### src/rtl/key_ctl_multi_if.sv
// Keypad controller bus: raw active-low buttons and the dec level in, strobes and
// the packed digit vector out.
interface key_ctl_multi_if #(
  parameter int KEY_NUM = 4,
  parameter int DIGIT_W = 2
);
  logic [KEY_NUM-1:0]         key;
  logic                       enter;
  logic                       init;
  logic                       dec;
  logic                       enter_trig;
  logic                       init_trig;
  logic [KEY_NUM-1:0]         key_evt;
  logic [KEY_NUM*DIGIT_W-1:0] ctrl;

  modport master (
    output key, enter, init, dec,
    input  enter_trig, init_trig, key_evt, ctrl
  );

  modport slave (
    input  key, enter, init, dec,
    output enter_trig, init_trig, key_evt, ctrl
  );
endinterface

### src/rtl/key_ctl_multi.sv
// Debounced keypad controller: one wrap-around digit per key with up/down stepping,
// long-press auto-repeat and one-cycle enter/init strobes.
module key_ctl_multi #(
  parameter int KEY_NUM       = 4,
  parameter int DIGIT_W       = 2,
  parameter int DIGIT_MAX     = 3,
  parameter int DEB_CYCLES    = 500000,
  parameter int REPEAT_EN     = 1,
  parameter int LONG_CYCLES   = 25000000,
  parameter int REPEAT_CYCLES = 5000000
) (
  input  logic              clk,
  input  logic              rst,
  key_ctl_multi_if.slave    bus_if
);

  localparam int CH       = KEY_NUM + 2;
  localparam int ENTER_CH = KEY_NUM;
  localparam int INIT_CH  = KEY_NUM + 1;
  localparam int DEB_W    = $clog2(DEB_CYCLES);
  localparam int HOLD_MAX = (LONG_CYCLES > REPEAT_CYCLES) ? LONG_CYCLES : REPEAT_CYCLES;
  localparam int HOLD_W   = $clog2(HOLD_MAX + 1);

  logic [CH-1:0]              raw_w;
  logic [CH-1:0]              press_w;
  logic [KEY_NUM-1:0]         held_w;
  logic [KEY_NUM-1:0]         rep_w;
  logic [KEY_NUM-1:0]         evt_w;
  logic [KEY_NUM*DIGIT_W-1:0] ctrl_w;
  logic [KEY_NUM-1:0]         key_evt_q;
  logic                       enter_trig_q;
  logic                       init_trig_q;

  assign raw_w = {bus_if.init, bus_if.enter, bus_if.key};

  // Identical synchroniser + debouncer per button; a press is a registered 1->0 of the level.
  for (genvar c = 0; c < CH; c++) begin : g_chan
    logic             sync1_q, sync2_q;
    logic             lvl_q, lvl_d, lvl_prev_q;
    logic [DEB_W-1:0] deb_q, deb_d;

    // NOTE: every signal written here gets its default first, so no path can infer a latch.
    always_comb begin
      deb_d = deb_q;
      lvl_d = lvl_q;
      if (sync2_q == lvl_q) begin
        deb_d = '0;
      end else if (deb_q == DEB_W'(DEB_CYCLES - 1)) begin
        lvl_d = sync2_q;
        deb_d = '0;
      end else begin
        deb_d = deb_q + 1'b1;
      end
    end

    // NOTE: non-blocking assignments keep the two synchroniser stages as two distinct flops.
    always_ff @(posedge clk or posedge rst) begin
      if (rst) begin
        sync1_q    <= 1'b1;
        sync2_q    <= 1'b1;
        lvl_q      <= 1'b1;
        lvl_prev_q <= 1'b1;
        deb_q      <= '0;
      end else begin
        sync1_q    <= raw_w[c];
        sync2_q    <= sync1_q;
        lvl_q      <= lvl_d;
        lvl_prev_q <= lvl_q;
        deb_q      <= deb_d;
      end
    end

    assign press_w[c] = lvl_prev_q & ~lvl_q;

    if (c < KEY_NUM) begin : g_held
      assign held_w[c] = ~lvl_q;
    end
  end

  for (genvar k = 0; k < KEY_NUM; k++) begin : g_key
    logic [DIGIT_W-1:0] digit_q, digit_d;

    if (REPEAT_EN != 0) begin : g_rep
      logic [HOLD_W-1:0] hold_q, hold_d;
      logic              holding_q, holding_d;
      logic              first_q, first_d;
      logic              rep;

      // hold_q counts cycles since the last event; the first gap is LONG, later gaps REPEAT.
      always_comb begin
        hold_d    = hold_q;
        holding_d = holding_q;
        first_d   = first_q;
        rep       = 1'b0;
        if (!held_w[k]) begin
          holding_d = 1'b0;
          hold_d    = '0;
          first_d   = 1'b0;
        end else if (press_w[k]) begin
          holding_d = 1'b1;
          hold_d    = HOLD_W'(1);
          first_d   = 1'b1;
        end else if (holding_q) begin
          if (hold_q == (first_q ? HOLD_W'(LONG_CYCLES) : HOLD_W'(REPEAT_CYCLES))) begin
            rep     = 1'b1;
            hold_d  = HOLD_W'(1);
            first_d = 1'b0;
          end else begin
            hold_d = hold_q + 1'b1;
          end
        end
      end

      always_ff @(posedge clk or posedge rst) begin
        if (rst) begin
          hold_q    <= '0;
          holding_q <= 1'b0;
          first_q   <= 1'b0;
        end else begin
          hold_q    <= hold_d;
          holding_q <= holding_d;
          first_q   <= first_d;
        end
      end

      assign rep_w[k] = rep;
    end else begin : g_norep
      assign rep_w[k] = 1'b0;
    end

    assign evt_w[k] = press_w[k] | rep_w[k];

    // A clear on the same cycle wins over any step of this digit.
    always_comb begin
      digit_d = digit_q;
      if (press_w[INIT_CH]) begin
        digit_d = '0;
      end else if (evt_w[k]) begin
        if (bus_if.dec) begin
          digit_d = (digit_q == '0) ? DIGIT_W'(DIGIT_MAX) : digit_q - 1'b1;
        end else begin
          digit_d = (digit_q == DIGIT_W'(DIGIT_MAX)) ? '0 : digit_q + 1'b1;
        end
      end
    end

    // NOTE: the digits are plain flops rather than a memory, so they take the reset like any state.
    always_ff @(posedge clk or posedge rst) begin
      if (rst) digit_q <= '0;
      else     digit_q <= digit_d;
    end

    assign ctrl_w[k*DIGIT_W +: DIGIT_W] = digit_q;
  end

  always_ff @(posedge clk or posedge rst) begin
    if (rst) begin
      key_evt_q    <= '0;
      enter_trig_q <= 1'b0;
      init_trig_q  <= 1'b0;
    end else begin
      key_evt_q    <= evt_w;
      enter_trig_q <= press_w[ENTER_CH];
      init_trig_q  <= press_w[INIT_CH];
    end
  end

  assign bus_if.key_evt    = key_evt_q;
  assign bus_if.enter_trig = enter_trig_q;
  assign bus_if.init_trig  = init_trig_q;
  assign bus_if.ctrl       = ctrl_w;

endmodule

### src/flat_wrapper.sv
// flat-port wrapper written by rule: the top's interface ports become plain ports
module key_ctl_multi_flat 
#(
  parameter int KEY_NUM       = 4,
  parameter int DIGIT_W       = 2,
  parameter int DIGIT_MAX     = 3,
  parameter int DEB_CYCLES    = 500000,
  parameter int REPEAT_EN     = 1,
  parameter int LONG_CYCLES   = 25000000,
  parameter int REPEAT_CYCLES = 5000000
)
  (clk, rst, bus_if_key, bus_if_enter, bus_if_init, bus_if_dec, bus_if_enter_trig, bus_if_init_trig, bus_if_key_evt, bus_if_ctrl);
  key_ctl_multi_if #(.KEY_NUM(KEY_NUM), .DIGIT_W(DIGIT_W)) bus_if_i ();
  input  logic clk;
  input  logic rst;
  input wire logic [$bits(bus_if_i.key)-1:0] bus_if_key;
  input wire logic [$bits(bus_if_i.enter)-1:0] bus_if_enter;
  input wire logic [$bits(bus_if_i.init)-1:0] bus_if_init;
  input wire logic [$bits(bus_if_i.dec)-1:0] bus_if_dec;
  output wire logic [$bits(bus_if_i.enter_trig)-1:0] bus_if_enter_trig;
  output wire logic [$bits(bus_if_i.init_trig)-1:0] bus_if_init_trig;
  output wire logic [$bits(bus_if_i.key_evt)-1:0] bus_if_key_evt;
  output wire logic [$bits(bus_if_i.ctrl)-1:0] bus_if_ctrl;
  assign bus_if_i.key = bus_if_key;
  assign bus_if_i.enter = bus_if_enter;
  assign bus_if_i.init = bus_if_init;
  assign bus_if_i.dec = bus_if_dec;
  assign bus_if_enter_trig = bus_if_i.enter_trig;
  assign bus_if_init_trig = bus_if_i.init_trig;
  assign bus_if_key_evt = bus_if_i.key_evt;
  assign bus_if_ctrl = bus_if_i.ctrl;
  key_ctl_multi #(.KEY_NUM(KEY_NUM), .DIGIT_W(DIGIT_W), .DIGIT_MAX(DIGIT_MAX), .DEB_CYCLES(DEB_CYCLES), .REPEAT_EN(REPEAT_EN), .LONG_CYCLES(LONG_CYCLES), .REPEAT_CYCLES(REPEAT_CYCLES)) u_core (.clk(clk), .rst(rst), .bus_if(bus_if_i));
endmodule
### config.mk
export PLATFORM = asap7
export DESIGN_NAME = key_ctl_multi_flat
export DESIGN_NICKNAME = d
export VERILOG_FILES = /design/src/rtl/key_ctl_multi_if.sv /design/src/rtl/key_ctl_multi.sv /design/src/flat_wrapper.sv
export SDC_FILE = /design/constraint.sdc
export NUM_CORES = 1
export LEC_CHECK = 0
export CAP_MARGIN = 20
export CORE_ASPECT_RATIO = 2
export CORE_UTILIZATION = 60
export CORNER = TC
export CTS_CLUSTER_SIZE = 30
export DETAILED_ROUTE_END_ITERATION = 8
export DONT_BUFFER_PORTS = 1
export PLACE_DENSITY = 0.85
export SLEW_MARGIN = 5
export SYNTH_ARGS = -nofsm -noshare
export SYNTH_HDL_FRONTEND = slang
export SYNTH_SLANG_ARGS = --single-unit
### constraint.sdc
# times in ps, capacitances in fF
create_clock -name clk -period 1110 [get_ports clk]
set_input_delay 0 -clock clk [delete_from_list [all_inputs] [get_ports clk]]
set_output_delay 0 -clock clk [all_outputs]
set_load 1 [all_outputs]
After elaboration in Yosys (flattened, before gate mapping)
Cells that the tools add are included.
{"block": "word_totals", "in_bits": 9, "wordCells": 231, "register_bits": 260}
{"block": "classes", "eq_ne": 20, "bitwise_logic": 22, "add_sub_neg": 18, "reduce_logical": 30, "muxes": 92}
{"cell": "$mux W25", "count": 20}
{"cell": "$mux W19", "count": 12}
{"cell": "$add A19 B1 Y19 const B", "count": 6}
{"cell": "$eq A19 B19 Y1 const B", "count": 6}
{"cell": "$add A25 B1 Y25 const B", "count": 4}
{"cell": "$eq A25 B25 Y1", "count": 4}
{"cell": "$mux W1", "count": 40}
{"cell": "$mux W2", "count": 20}
{"cell": "$reduce_bool A3 Y1", "count": 8}
{"cell": "$reduce_and A2 Y1", "count": 10}
{"cell": "$reduce_bool A2 Y1", "count": 8}
{"cell": "$not A1 Y1", "count": 12}
{"cell": "$add A2 B1 Y2 const B", "count": 4}
{"cell": "$eq A2 B2 Y1 const B", "count": 4}
{"cell": "$logic_not A2 Y1", "count": 4}
{"cell": "$sub A2 B1 Y2 const B", "count": 4}
{"cell": "$and A1 B1 Y1", "count": 6}
{"cell": "$eq A1 B1 Y1", "count": 6}
{"cell": "$or A1 B1 Y1", "count": 4}

Logic depth before layout (Yosys ltp)
Gate-level depths: netlist of run 1.
{"block": "depth", "word_depth": 9, "ltp_mapped": 8}

Least setup slack after synthesis of run 1
Ideal clock, no wire load.
{"block": "synth_path", "path_kind": "register to register", "start": "reg u_core.g_key[3].g_rep.hold_q[0]", "end": "reg u_core.g_key[3].g_rep.hold_q[14]", "n_path_buf": 1, "slack_ps": 746.9, "setup_time_ps": 19.8, "t_arrival_ps": 343.2, "path_stages_with_launch": 8, "path_cell_list": "DFFASRHQNx1 -> OR4x1 -> OR5x1 -> OR5x1 -> BUFx3 -> OR4x1 -> NAND2x1 -> OA211x2"}
{"block": "synth_via", "elab_chain_cells": 5}
{"element": "start: declaration", "line_no": "key_ctl_multi.sv:84", "rtl": "logic [HOLD_W-1:0] hold_q, hold_d;"}
{"element": "start signal: assignment", "line_no": "key_ctl_multi.sv:120", "rtl": "hold_q <= hold_d;"}
{"element": "$add A25 B1 Y25 / $eq A25 B25 Y1 (equally long branches)", "line_no": "key_ctl_multi.sv:109, key_ctl_multi.sv:104"}
{"element": "$mux W25 (*)", "line_no": "key_ctl_multi.sv:104", "rtl": "if (hold_q == (first_q ? HOLD_W'(LONG_CYCLES) : HOLD_W'(REPEAT_CYCLES))) begin"}
{"element": "$mux W25 (*)", "line_no": "key_ctl_multi.sv:103", "rtl": "end else if (holding_q) begin"}
{"element": "$mux W25 (*)", "line_no": "key_ctl_multi.sv:99", "rtl": "end else if (press_w[k]) begin"}
{"element": "$mux W25 (*)", "line_no": "key_ctl_multi.sv:95", "rtl": "if (!held_w[k]) begin"}
Every way passes the cells marked *; elsewhere a longest branch is shown, timed or not. The select of a mux whose other input is x is not followed.
A chain may end at the register's enable or synchronous reset.

Worst setup path in the final report of run 1
{"block": "layout_path", "start": "reg u_core.g_key[0].g_rep.hold_q[18]", "end": "reg u_core.g_key[0].g_rep.hold_q[14]"}
{"block": "layout_via", "elab_chain_cells": 5}
{"element": "start: declaration", "line_no": "key_ctl_multi.sv:84"}
{"element": "start signal: assignment", "line_no": "key_ctl_multi.sv:120"}
{"element": "$eq A25 B25 Y1", "line_no": "key_ctl_multi.sv:104"}
{"element": "$mux W25", "line_no": "key_ctl_multi.sv:104"}
{"element": "$mux W25", "line_no": "key_ctl_multi.sv:103"}
{"element": "$mux W25", "line_no": "key_ctl_multi.sv:99"}
{"element": "$mux W25", "line_no": "key_ctl_multi.sv:95"}
Every way passes these cells. The select of a mux whose other input is x is not followed.

==> run_results.csv, run 1 <==
group,metric,value,unit
logic_synthesis,yosysUniqueCellTypes,31,
place,placedInstanceArea,198,um^2
layout,nets,1466,
critical_path,path_cells,"INVx1 -> AND4x1 -> AND4x1 -> AND5x1 -> AOI211x1 -> OA211x2",
flow_run,cap_violations,0,
clocking,clk_pin_slew,18,ps
global_route,grtUsagem3,0.236,
drt,dr.first_iter.drc_count,310,
place,port_buffers,0,
logic_synthesis,ys_ff_latch,260,
clocking,max-clock-path-buffers,3,
floorplan,design.portCount,23,
drt,drc_errors,0,
critical_path,required,1188,ps
place,gp_congestion,0.533,
clocking,cts_setup_buffers,0,
global_route,use_m2,0.192,
critical_path,r2r_setup_slack,698,ps
sta,relSlewSlack,-0.738,
critical_path,path_class,"register to register",
global_route,overflow,0,
logic_synthesis,synth_fa_ha_area_frac,0,
critical_path,cp_max_fo,24,
sta,fin_hold_ws,4.31,ps
global_route,gr-usage-all-layers,0.0952,
power_and_ir_drop,vdd_drop_max,0.00102,V
drt,antenna_left,0,
sta,fin_skew,8.47,ps
logic_synthesis,netlist_area,183,um^2
floorplan,core,303,um^2
clocking,cts_buffers,14,
sta,rsz0062_at_grt,"no",
global_route,grt_max_degree,163,
sta,timing.final.crit_period,412,ps
logic_synthesis,synth_xor_area_frac,0.0545,
place,hpwl,2.08,mm
drt,routed_wl,3.03,mm
clocking,cts_root_buf,"BUFx8",
sta,drv_slew,113,
global_route,grt_pass1_wl,5.05,mm
drt,wire_per_inst,1.84,um
layout,diodes,0,
layout,final_area,207,um^2
drt,drt_pass1_iterations,4,
floorplan,die_w,14.4,um
critical_path,cp_slowest_cell,"AOI211x1",
logic_synthesis,synthCells,1165,
drt,via_per_inst,7.02,
critical_path,end_kind,"register",
hold_path,hp-class,"input port to register",
floorplan,dieHeight,26.7,um
drt,num_vias,11600,
critical_path,crit_arrival,490,ps
clocking,insertion_delay,84,ps
power_and_ir_drop,leakagePower,140,nW
critical_path,crit_path_start_kind,"register",
status,violations,"slew limit",
logic_synthesis,synth_comb_area_leader,"simple AND/OR/NAND/NOR gates",
logic_synthesis,synth-simple-area-share,0.302,
logic_synthesis,ys_seq_area_frac,0.538,
clocking,cts_tree,"done",
global_route,use_m4,0.0102,
critical_path,worst_path_most_repeated_cell,"AND4x1",
floorplan,row_count,91,
sta,setup_viol,0,
sta,max_freq,2430,MHz
global_route,first_global_vias,11200,
sta,hold_violations,0,
power_and_ir_drop,power_per_cell_area,1820,nW/um^2
critical_path,critical-path-max-stage-delay,105,ps
sta,period_share,0.371,
floorplan,dieArea,383,um^2
critical_path,crit_family,"compound AO/OA/AOI/OAI gates",
floorplan,start_util,0.605,
status,outcome,"complete, but fails checks",
layout,area_growth,13.0,%
logic_synthesis,ys_warn_count,1,
layout,drive_above_1_share,0.195,
clocking,cts.sinks,260,
sta,worst_pin_slew,556,ps
clocking,htreeDepth,1,
power_and_ir_drop,power,376,uW
global_route,grt_most_used_layer,"M3",
logic_synthesis,syn_area_per_cell,0.157,um^2
logic_synthesis,synth_compound_area_frac,0.0687,
sta,setup_tns,0,ps
critical_path,critPathBufInv,1,
==> cells in the final DEF (no fill, tap or decap), types with 17 or more instances in the layout <==
cell type and count:
OAI21x1 55, OR2x2 57, TIEHIx1 260, OA21x2 21, XOR2x2 43, OR4x1 40
BUFx2 50, DFFASRHQNx1 260, OR5x1 24, AND4x1 35, NAND2x1 118, AND3x1 159
XNOR2x2 17, INVx1 93, NOR2x1 17, AND2x2 58, OR3x1 83
==> metal layers <==
layer	vias up	routed length (um)
M2	6617	942
M7	-	0
M3	588	1820
M4	35	205
M1	4319	-
M5	0	55
M6	0	0
==> area by class of cell <==
cell class,instances,area (um^2)
Sequential cell,260,98.6
Fill cell,1426,95.6
Multi-Input combinational cell,776,77.8
Tie cell,260,11.4
Tap cell,182,5.31
Clock buffer,20,5.10
Inverter,94,4.16
Timing Repair Buffer,51,3.97
Clock inverter,3,0.642
==> cells in the mapped netlist <==
cell type | instances | share of area
AOI21x1 | 8 | 0.0051
AND5x1 | 8 | 0.0051
NOR2x1 | 17 | 0.0081
INVx1 | 94 | 0.022
XNOR2x2 | 17 | 0.015
BUFx2 | 32 | 0.013
OA211x2 | 11 | 0.0070
TIEHIx1 | 1 | 0.00024
NAND2x1 | 118 | 0.056
AND3x1 | 159 | 0.076
AO21x1 | 4 | 0.0019
AND3x2 | 1 | 0.00056
AND2x2 | 58 | 0.028
NOR3x1 | 3 | 0.0026
XNOR2x1 | 2 | 0.0019
AO22x1 | 4 | 0.0029
OR3x2 | 1 | 0.00056
AND4x1 | 35 | 0.020
XOR2x2 | 43 | 0.038
OA21x2 | 21 | 0.012
OR4x1 | 40 | 0.022
AO31x2 | 1 | 0.0013
AOI211x1 | 2 | 0.0019
OR2x2 | 57 | 0.027
OR3x1 | 83 | 0.040
DFFASRHQNx1 | 260 | 0.54
OAI21x1 | 55 | 0.035
NAND3x1 | 1 | 0.00088
OR5x1 | 24 | 0.015
AO32x1 | 3 | 0.0019
BUFx3 | 2 | 0.00096
==> worst reg2reg max path: stages (launching register included) <==
cell and delay (ps):
DFFASRHQNx1 69, INVx1 22, AND4x1 35, AND4x1 35
AND5x1 44, AOI211x1 105, OA211x2 98
==> where the power goes <==
part           internal [mW]  total, mW  leakage, nW  switching [mW]
Sequential             0.157      0.159         37.1         0.00258
Combinational        0.00641     0.0227         94.7          0.0162
Clock                 0.0988      0.194         8.52          0.0949
==> path summary, 6_finish.rpt <==
path	from	to	cells past startpoint
max	u_core.g_key[0].g_rep.hold_q[18]$_DFFE_PP0P_	u_core.g_key[0].g_rep.hold_q[14]$_DFFE_PP0P_	6
min	bus_if_init	u_core.g_chan[5].sync1_q$_DFF_PP1_	6
max reg2reg	u_core.g_key[0].g_rep.hold_q[18]$_DFFE_PP0P_	u_core.g_key[0].g_rep.hold_q[14]$_DFFE_PP0P_	6
min reg2reg	u_core.g_chan[3].sync1_q$_DFF_PP1_	u_core.g_chan[3].sync2_q$_DFF_PP1_	1
max in group asynchronous	rst	u_core.g_chan[5].sync2_q$_DFF_PP1_	7
min in group asynchronous	rst	u_core.g_key[2].g_rep.hold_q[22]$_DFFE_PP0P_	7
==> cells by family (layout without fill, tap and decap cells) <==
| family | after synthesis | count (layout) |
|---|---|---|
| AOI/OAI and AO/OA | 109 | 109 |
| xor gates and xnor gates | 62 | 62 |
| buffers and inverters | 128 | 168 |
| DFF | 260 | 260 |
| other | 1 | 260 |
| and+or+nand+nor | 605 | 605 |
==> flip-flops by register name (all words and copies together) (netlist names) <==
signal                        flops
u_core.g_chan.deb_q             114
u_core.g_key.g_rep.first_q        4
u_core.g_chan.sync1_q             6
u_core.g_key.digit_q              8
u_core.bus_if.key_evt             4
u_core.bus_if.enter_trig          1
u_core.g_chan.lvl_q               6
u_core.g_chan.sync2_q             6
u_core.bus_if.init_trig           1
u_core.g_key.g_rep.hold_q       100
u_core.g_chan.lvl_prev_q          6
u_core.g_key.g_rep.holding_q      4
==> per-stage QoR <==
stage	utilization	instances	setup WS, ps
after floorplan	-	1424	83.8
final	0.684	1646	698
after CTS	0.684	1644	702
after global placement	0.653	1574	708
after global routing	0.684	1646	689
after detailed placement	0.653	1574	705
==> timing repair <==
action / CTS / global route
hold buffers: 47 / 2
endpoints found under the setup margin: 0 / 0
endpoints found under the hold margin: 71 / 2
No activity file was read; power rests on OpenSTA's default activity.
==> run 2, diff against run 1 <==
Settings changed: ABC_AREA from default to 1.
Clock period 1110 ps to 411 ps, I/O delays scaled along.
==> run_results.csv, run 2 <==
group,metric,value,unit
status,outcome,"completed",
drt,routed_wl,3.83,mm
clocking,insertion_delay,83,ps
critical_path,required,473,ps
place,hpwl,2.89,mm
critical_path,crit_path_start_kind,"register",
sta,rsz0062_at_grt,"no",
hold_path,hp-class,"input port to register",
critical_path,r2r_setup_slack,80,ps
sta,setup_viol,0,
critical_path,critical-path-max-stage-delay,94,ps
sta,period_share,0.805,
clocking,cts_tree,"done",
drt,wire_per_inst,1.79,um
logic_synthesis,netlist_top_cells_count,"DFFASRHQNx1 (260), NOR2x1 (260), INVx1 (249)",
drt,via_per_inst,6.60,
floorplan,die_w,15.6,um
layout,top_register,"u_core.g_chan.deb_q",
clocking,htreeDepth,1,
floorplan,dieHeight,29.3,um
logic_synthesis,yosysTopAreaCell,"DFFASRHQNx1",
place,place_ws,84.3,ps
sta,worst_pin_slew,276,ps
logic_synthesis,synth_top_area_frac,0.441,
clocking,cts_buffers,14,
clocking,cts_setup_buffers,0,
logic_synthesis,ys_warn_count,1,
floorplan,design.portCount,23,
clocking,hold_buffers,50,
layout,drive_above_1_share,0.140,
critical_path,end_kind,"register",
critical_path,cp_slowest_cell,"DFFASRHQNx1",
drt,drt_pass1_iterations,4,
logic_synthesis,synthArstFlopShare,1.00,
drt,antenna_left,0,
layout,most-common-layout-cells,"NOR2x1 (260), DFFASRHQNx1 (260), TIEHIx1 (260)",
clocking,clk_pin_slew,20,ps
global_route,grt_pass1_wl,6.40,mm
layout,nets,1941,
critical_path,crit_arrival,393,ps
place,port_buffers,0,
sta,hold_violations,0,
clocking,cts_root_buf,"BUFx8",
global_route,gr-usage-all-layers,0.103,
critical_path,path_cells,"INVx1 -> OAI21x1 -> NAND2x1 -> NOR2x1 -> AOI21x1 -> AOI21x1 -> BUFx6f -> AOI21x1",
global_route,first_global_vias,13800,
logic_synthesis,ys_seq_area_frac,0.441,
critical_path,crit_family,"compound AO/OA/AOI/OAI gates",
logic_synthesis,syn_area_per_cell,0.138,um^2
sta,relSlewSlack,0.136,
layout,area_growth,11.1,%
power_and_ir_drop,vdd_drop_max,0.00307,V
logic_synthesis,synthFlopType,"DFFASRHQNx1",
floorplan,dieArea,458,um^2
flow_run,cap_violations,0,
sta,setup_slack,80.0,ps
place,dp.cells,2066,
floorplan,row_count,100,
sta,max_freq,3020,MHz
layout,largestRegisters,"u_core.g_chan.deb_q x114, u_core.g_key.g_rep.hold_q x100, u_core.g_key.digit_q x8",
power_and_ir_drop,leakagePower,171,nW
layout,layout.cells.non_filler,2139,
logic_synthesis,synthCells,1623,
logic_synthesis,yosysUniqueCellTypes,39,
global_route,overflow,0,
place,gp_congestion,0.618,
sta,drv_slew,0,
critical_path,path_class,"register to register",
power_and_ir_drop,power_per_cell_area,4040,nW/um^2
critical_path,cp_max_fo,13,
critical_path,critPathBufInv,2,
logic_synthesis,ys_ff_latch,260,
sta,timing.final.crit_period,331,ps
global_route,grt_max_degree,130,
logic_synthesis,netlist_top_cells_area,"DFFASRHQNx1 (44%), NOR2x1 (10%), NAND2x1 (7.4%)",
layout,num-fill-cells,1858,
floorplan,core,367,um^2
logic_synthesis,netlist_area,224,um^2
clocking,max-clock-path-buffers,3,
drt,dr.first_iter.drc_count,159,
drt,num_vias,14100,
clocking,cts.sinks,260,
drt,drc_errors,0,
layout,diodes,0,
sta,fin_skew,7.87,ps
layout,largest_reg_flops,114,
floorplan,start_util,0.609,
sta,setup_tns,0,ps
critical_path,worst_path_most_repeated_cell,"AOI21x1",
## run 2: cell count changes after synthesis, sizes merged, moves of 36 or more
cell / before / now
OR3: 84 / 29
AO21: 4 / 48
AND3: 160 / 123
OR2: 57 / 7
NOR2: 17 / 269
AOI21: 8 / 58
NAND2: 118 / 196
NOR3: 3 / 39
INV: 94 / 252
## run 2: logic make-up after synthesis
logic type / share of synthesized area
XOR/XNOR: 0.0416
buffers and inverters: 0.0605
AND/OR/NAND/NOR: 0.349
flip-flops: 0.441
AO/OA/AOI/OAI: 0.108
other: 0.000196
## run 2: power breakdown
group          internal, mW  switching, mW
clock network         0.255          0.253
logic                0.0170         0.0482
registers             0.426        0.00493
## run 2: through the flow
step	instance area [um^2]	total power [mW]	utilization	hold WS [ps]
final	248	1.00	0.676	4.40
after global routing	248	1.04	0.676	3.97
after CTS	248	1.01	0.676	0.280
after detailed placement	239	0.498	0.651	-10.3
after global placement	239	0.498	0.651	-10.3
after floorplan	235	0.492	-	-10.4
## run 2: final timing paths
kind,from,end,cells past startpoint
max in group asynchronous,rst,u_core.g_chan[2].lvl_prev_q$_DFF_PP1_,6
min in group asynchronous,rst,u_core.g_chan[5].deb_q[10]$_DFF_PP0_,6
hold / removal,bus_if_dec,u_core.g_key[3].digit_q[1]$_DFFE_PP0P_,6
hold reg to reg,u_core.g_chan[0].sync1_q$_DFF_PP1_,u_core.g_chan[0].sync2_q$_DFF_PP1_,1
setup reg to reg,u_core.g_key[2].g_rep.first_q$_DFFE_PP0P_,u_core.g_key[2].g_rep.hold_q[20]$_DFFE_PP0P_,8
setup / recovery,u_core.g_key[2].g_rep.first_q$_DFFE_PP0P_,u_core.g_key[2].g_rep.hold_q[20]$_DFFE_PP0P_,8
## run 2: layer usage
layer  up-vias  routed length [um]  global-route usage
M7           -                   0                   0
M6           0                   0                   0
M5           0                  87              0.0209
M4          50                 217              0.0103
M3         553                2380               0.264
M2        8013                1140               0.193
M1        5498                   -                   -
## run 2: cell type report
type	count	area (um^2)	share of cell area
tie	260	11.4	0.0458
clock buffer	19	4.90	0.0197
sequential	260	98.6	0.397
multi-input combinational	1084	111	0.449
inverter	252	11.2	0.0451
clock inverter	4	0.408	0.00164
tap	200	5.83	0.0235
timing repair buffer	60	4.68	0.0188
## run 2: worst reg2reg max path: cells and delay by family, from the launching register on
kind	cells	stage delay (ps)
and+or+nand+nor	2	31
buffers and inverters	2	80
DFF	1	94
AOI/OAI and AO/OA	4	105
==> run 3, diff against run 2 <==
Settings changed: ABC_AREA 1 to 0, CORE_UTILIZATION 60 to 57.
Clock period 411 ps to 265 ps, I/O delays scaled along.
==> run_results.csv, run 3 (synthesized netlist as in run 1, its figures left out) <==
group,metric,value,unit
clocking,cts_tree,"done",
layout,seq_area,98.6,um^2
place,hpwl,2.55,mm
critical_path,crit_path_start_kind,"register",
clocking,clk_pin_slew,20,ps
drt,wl_m4,497,um
global_route,grt_pass1_wl,6.60,mm
floorplan,row_count,93,
critical_path,cp_slowest_cell,"DFFASRHQNx1",
drt,wl_m2,1.21,mm
drt,antenna_left,0,
sta,hold_violations,0,
global_route,overflow,0,
status,outcome,"complete, but fails checks",
global_route,gr-usage-all-layers,0.125,
floorplan,core,317,um^2
clocking,cts_buffers,14,
critical_path,r2r_setup_slack,-87,ps
floorplan,die_w,14.7,um
critical_path,path_cells,"OR4x1 -> OR4x1 -> OR4x2 -> OR3x1 -> BUFx3 -> OAI21x1 -> AND3x1",
critical_path,critical-path-max-stage-delay,65,ps
critical_path,cp_max_fo,7,
floorplan,start_util,0.577,
hold_path,hp-class,"input port to register",
sta,setup_slack,-87.2,ps
layout,layout.cells.non_filler,2065,
layout,multi_input_area,80.4,um^2
clocking,cts_root_buf,"BUFx8",
sta,fin_hold_ws,3.70,ps
critical_path,critPathBufInv,1,
drt,drt_pass1_iterations,4,
power_and_ir_drop,leakagePower,237,nW
sta,fin_skew,9.64,ps
hold_path,min_to,"u_core.g_key[0].digit_q[1]$_DFFE_PP0P_",
layout,diodes,0,
floorplan,dieHeight,27.3,um
sta,rsz0062_at_grt,"yes",
hold_path,hp-start,"bus_if_dec",
layout,area_growth,35.6,%
sta,relSlewSlack,0.629,
layout,finalCoreUtilization,0.782,
layout,largestRegisters,"u_core.g_chan.deb_q x114, u_core.g_key.g_rep.hold_q x100, u_core.g_key.digit_q x8",
sta,timing.final.crit_period,352,ps
clocking,htreeDepth,1,
layout,most-common-layout-cells,"BUFx3 (369), DFFASRHQNx1 (260), TIEHIx1 (260)",
sta,worst_pin_slew,119,ps
hold_path,holdPathStages,5,
critical_path,required,328,ps
layout,drive_above_1_share,0.386,
critical_path,end_kind,"register",
critical_path,crit_arrival,415,ps
floorplan,design.portCount,23,
clocking,cts.sinks,260,
place,gp_congestion,0.561,
critical_path,path_class,"register to register",
place,port_buffers,0,
status,violations,"setup timing",
layout,num-fill-cells,1044,
drt,dr_wl_m3,2.82,mm
critical_path,r2r-start,"u_core.g_key[0].g_rep.hold_q[3]$_DFFE_PP0P_",
critical_path,worst_path_most_repeated_cell,"OR4x1",
place,dp.cells,1878,
drt,num_vias,14700,
clocking,insertion_delay,86,ps
critical_path,r2r_end,"u_core.g_key[0].g_rep.hold_q[21]$_DFFE_PP0P_",
layout,top_register,"u_core.g_chan.deb_q",
drt,via_per_inst,7.11,
critical_path,reg2reg_depth,7,
layout,largest_reg_flops,114,
floorplan,dieArea,401,um^2
drt,drc_errors,0,
sta,max_freq,2840,MHz
flow_run,cap_violations,0,
layout,nets,1880,
clocking,max-clock-path-buffers,3,
drt,dr.first_iter.drc_count,300,
sta,drv_slew,0,
power_and_ir_drop,vdd_drop_max,0.00444,V
drt,wire_per_inst,2.25,um
layout,layout_commonest_cell,"BUFx3",
power_and_ir_drop,power_per_cell_area,6400,nW/um^2
drt,routed_wl,4.65,mm
global_route,grt_max_degree,58,
sta,period_share,1.33,
sta,setup_viol,162,
global_route,first_global_vias,13500,
critical_path,crit_family,"simple AND/OR/NAND/NOR gates",
run 3: changes by cell type in the layout (fill, tap and decap cells not counted), moves of 28 or more:
cell     before  now
BUFx3         9  369
OR4x1        11   39
OR2x2         7   56
NAND3x1      35    0
AO21x1       48    4
NAND2x1     189  114
AOI21x1      58    8
AND3x1      121  158
NOR2x1      260   17
OR3x1        28   78
BUFx6f        1   40
INVx1       248   87
NOR3x1       39    1
run 3: repair_timing:
item	CTS	global route
pin swaps	123	121
setup buffers	69	61
gates cloned	6	0
hold buffers	50	0
endpoints found under the setup margin	150	171
endpoints found under the hold margin	270	0
run 3: final cells by class:
class / count / area share
inverters: 94 / 0.0174
well taps: 186 / 0.0218
clock inverters: 8 / 0.00487
multi-input cells: 780 / 0.324
flip-flops and latches: 260 / 0.397
repair buffers: 461 / 0.171
tie cells: 260 / 0.0458
clock buffers: 16 / 0.0184
run 3: how the worst max path moves through the flow:
stage                                                start                                            to  cells past startpoint
4_1_cts        u_core.g_key[0].g_rep.hold_q[1]$_DFFE_PP0P_  u_core.g_key[0].g_rep.hold_q[20]$_DFFE_PP0P_                      6
3_5_place_dp   u_core.g_key[3].g_rep.hold_q[2]$_DFFE_PP0P_  u_core.g_key[3].g_rep.hold_q[23]$_DFFE_PP0P_                      6
5_1_grt        u_core.g_key[0].g_rep.hold_q[3]$_DFFE_PP0P_  u_core.g_key[0].g_rep.hold_q[21]$_DFFE_PP0P_                      7
2_1_floorplan  u_core.g_key[3].g_rep.hold_q[0]$_DFFE_PP0P_  u_core.g_key[3].g_rep.hold_q[23]$_DFFE_PP0P_                      6
6_report       u_core.g_key[0].g_rep.hold_q[3]$_DFFE_PP0P_  u_core.g_key[0].g_rep.hold_q[21]$_DFFE_PP0P_                      7
3_3_place_gp   u_core.g_key[0].g_rep.hold_q[3]$_DFFE_PP0P_  u_core.g_key[0].g_rep.hold_q[20]$_DFFE_PP0P_                      6
run 3: worst min-delay path, cell delays in order:
cell and delay (ps):
BUFx2 13, BUFx2 24, XNOR2x2 29, AOI21x1 9, OA21x2 24
run 3: report_power, final:
group / internal (mW) / total [mW] / switching, mW
clock network: 0.385 / 0.805 / 0.420
registers: 0.656 / 0.661 / 0.00546
logic: 0.0414 / 0.123 / 0.0814
run 3: layer usage:
layer / vias up / part of all wire / global-route usage
M7: - / 0 / 0
M2: 8084 / 0.26 / 0.236
M1: 5153 / - / -
M3: 1324 / 0.61 / 0.324
M6: 0 / 0 / 0
M5: 0 / 0.028 / 0.0192
M4: 118 / 0.11 / 0.0132
run 3: metrics by stage:
stage | cell area [um^2] | setup TNS (ps) | power [mW] | worst slack (ps)
floorplan | 195 | -4970 | 0.757 | -91.9
global placement | 224 | -4426 | 0.778 | -71.8
detailed placement | 224 | -4718 | 0.779 | -75.3
CTS | 243 | -4609 | 1.57 | -73.1
global route | 248 | -6193 | 1.62 | -88.4
finish | 248 | -5506 | 1.59 | -87.2
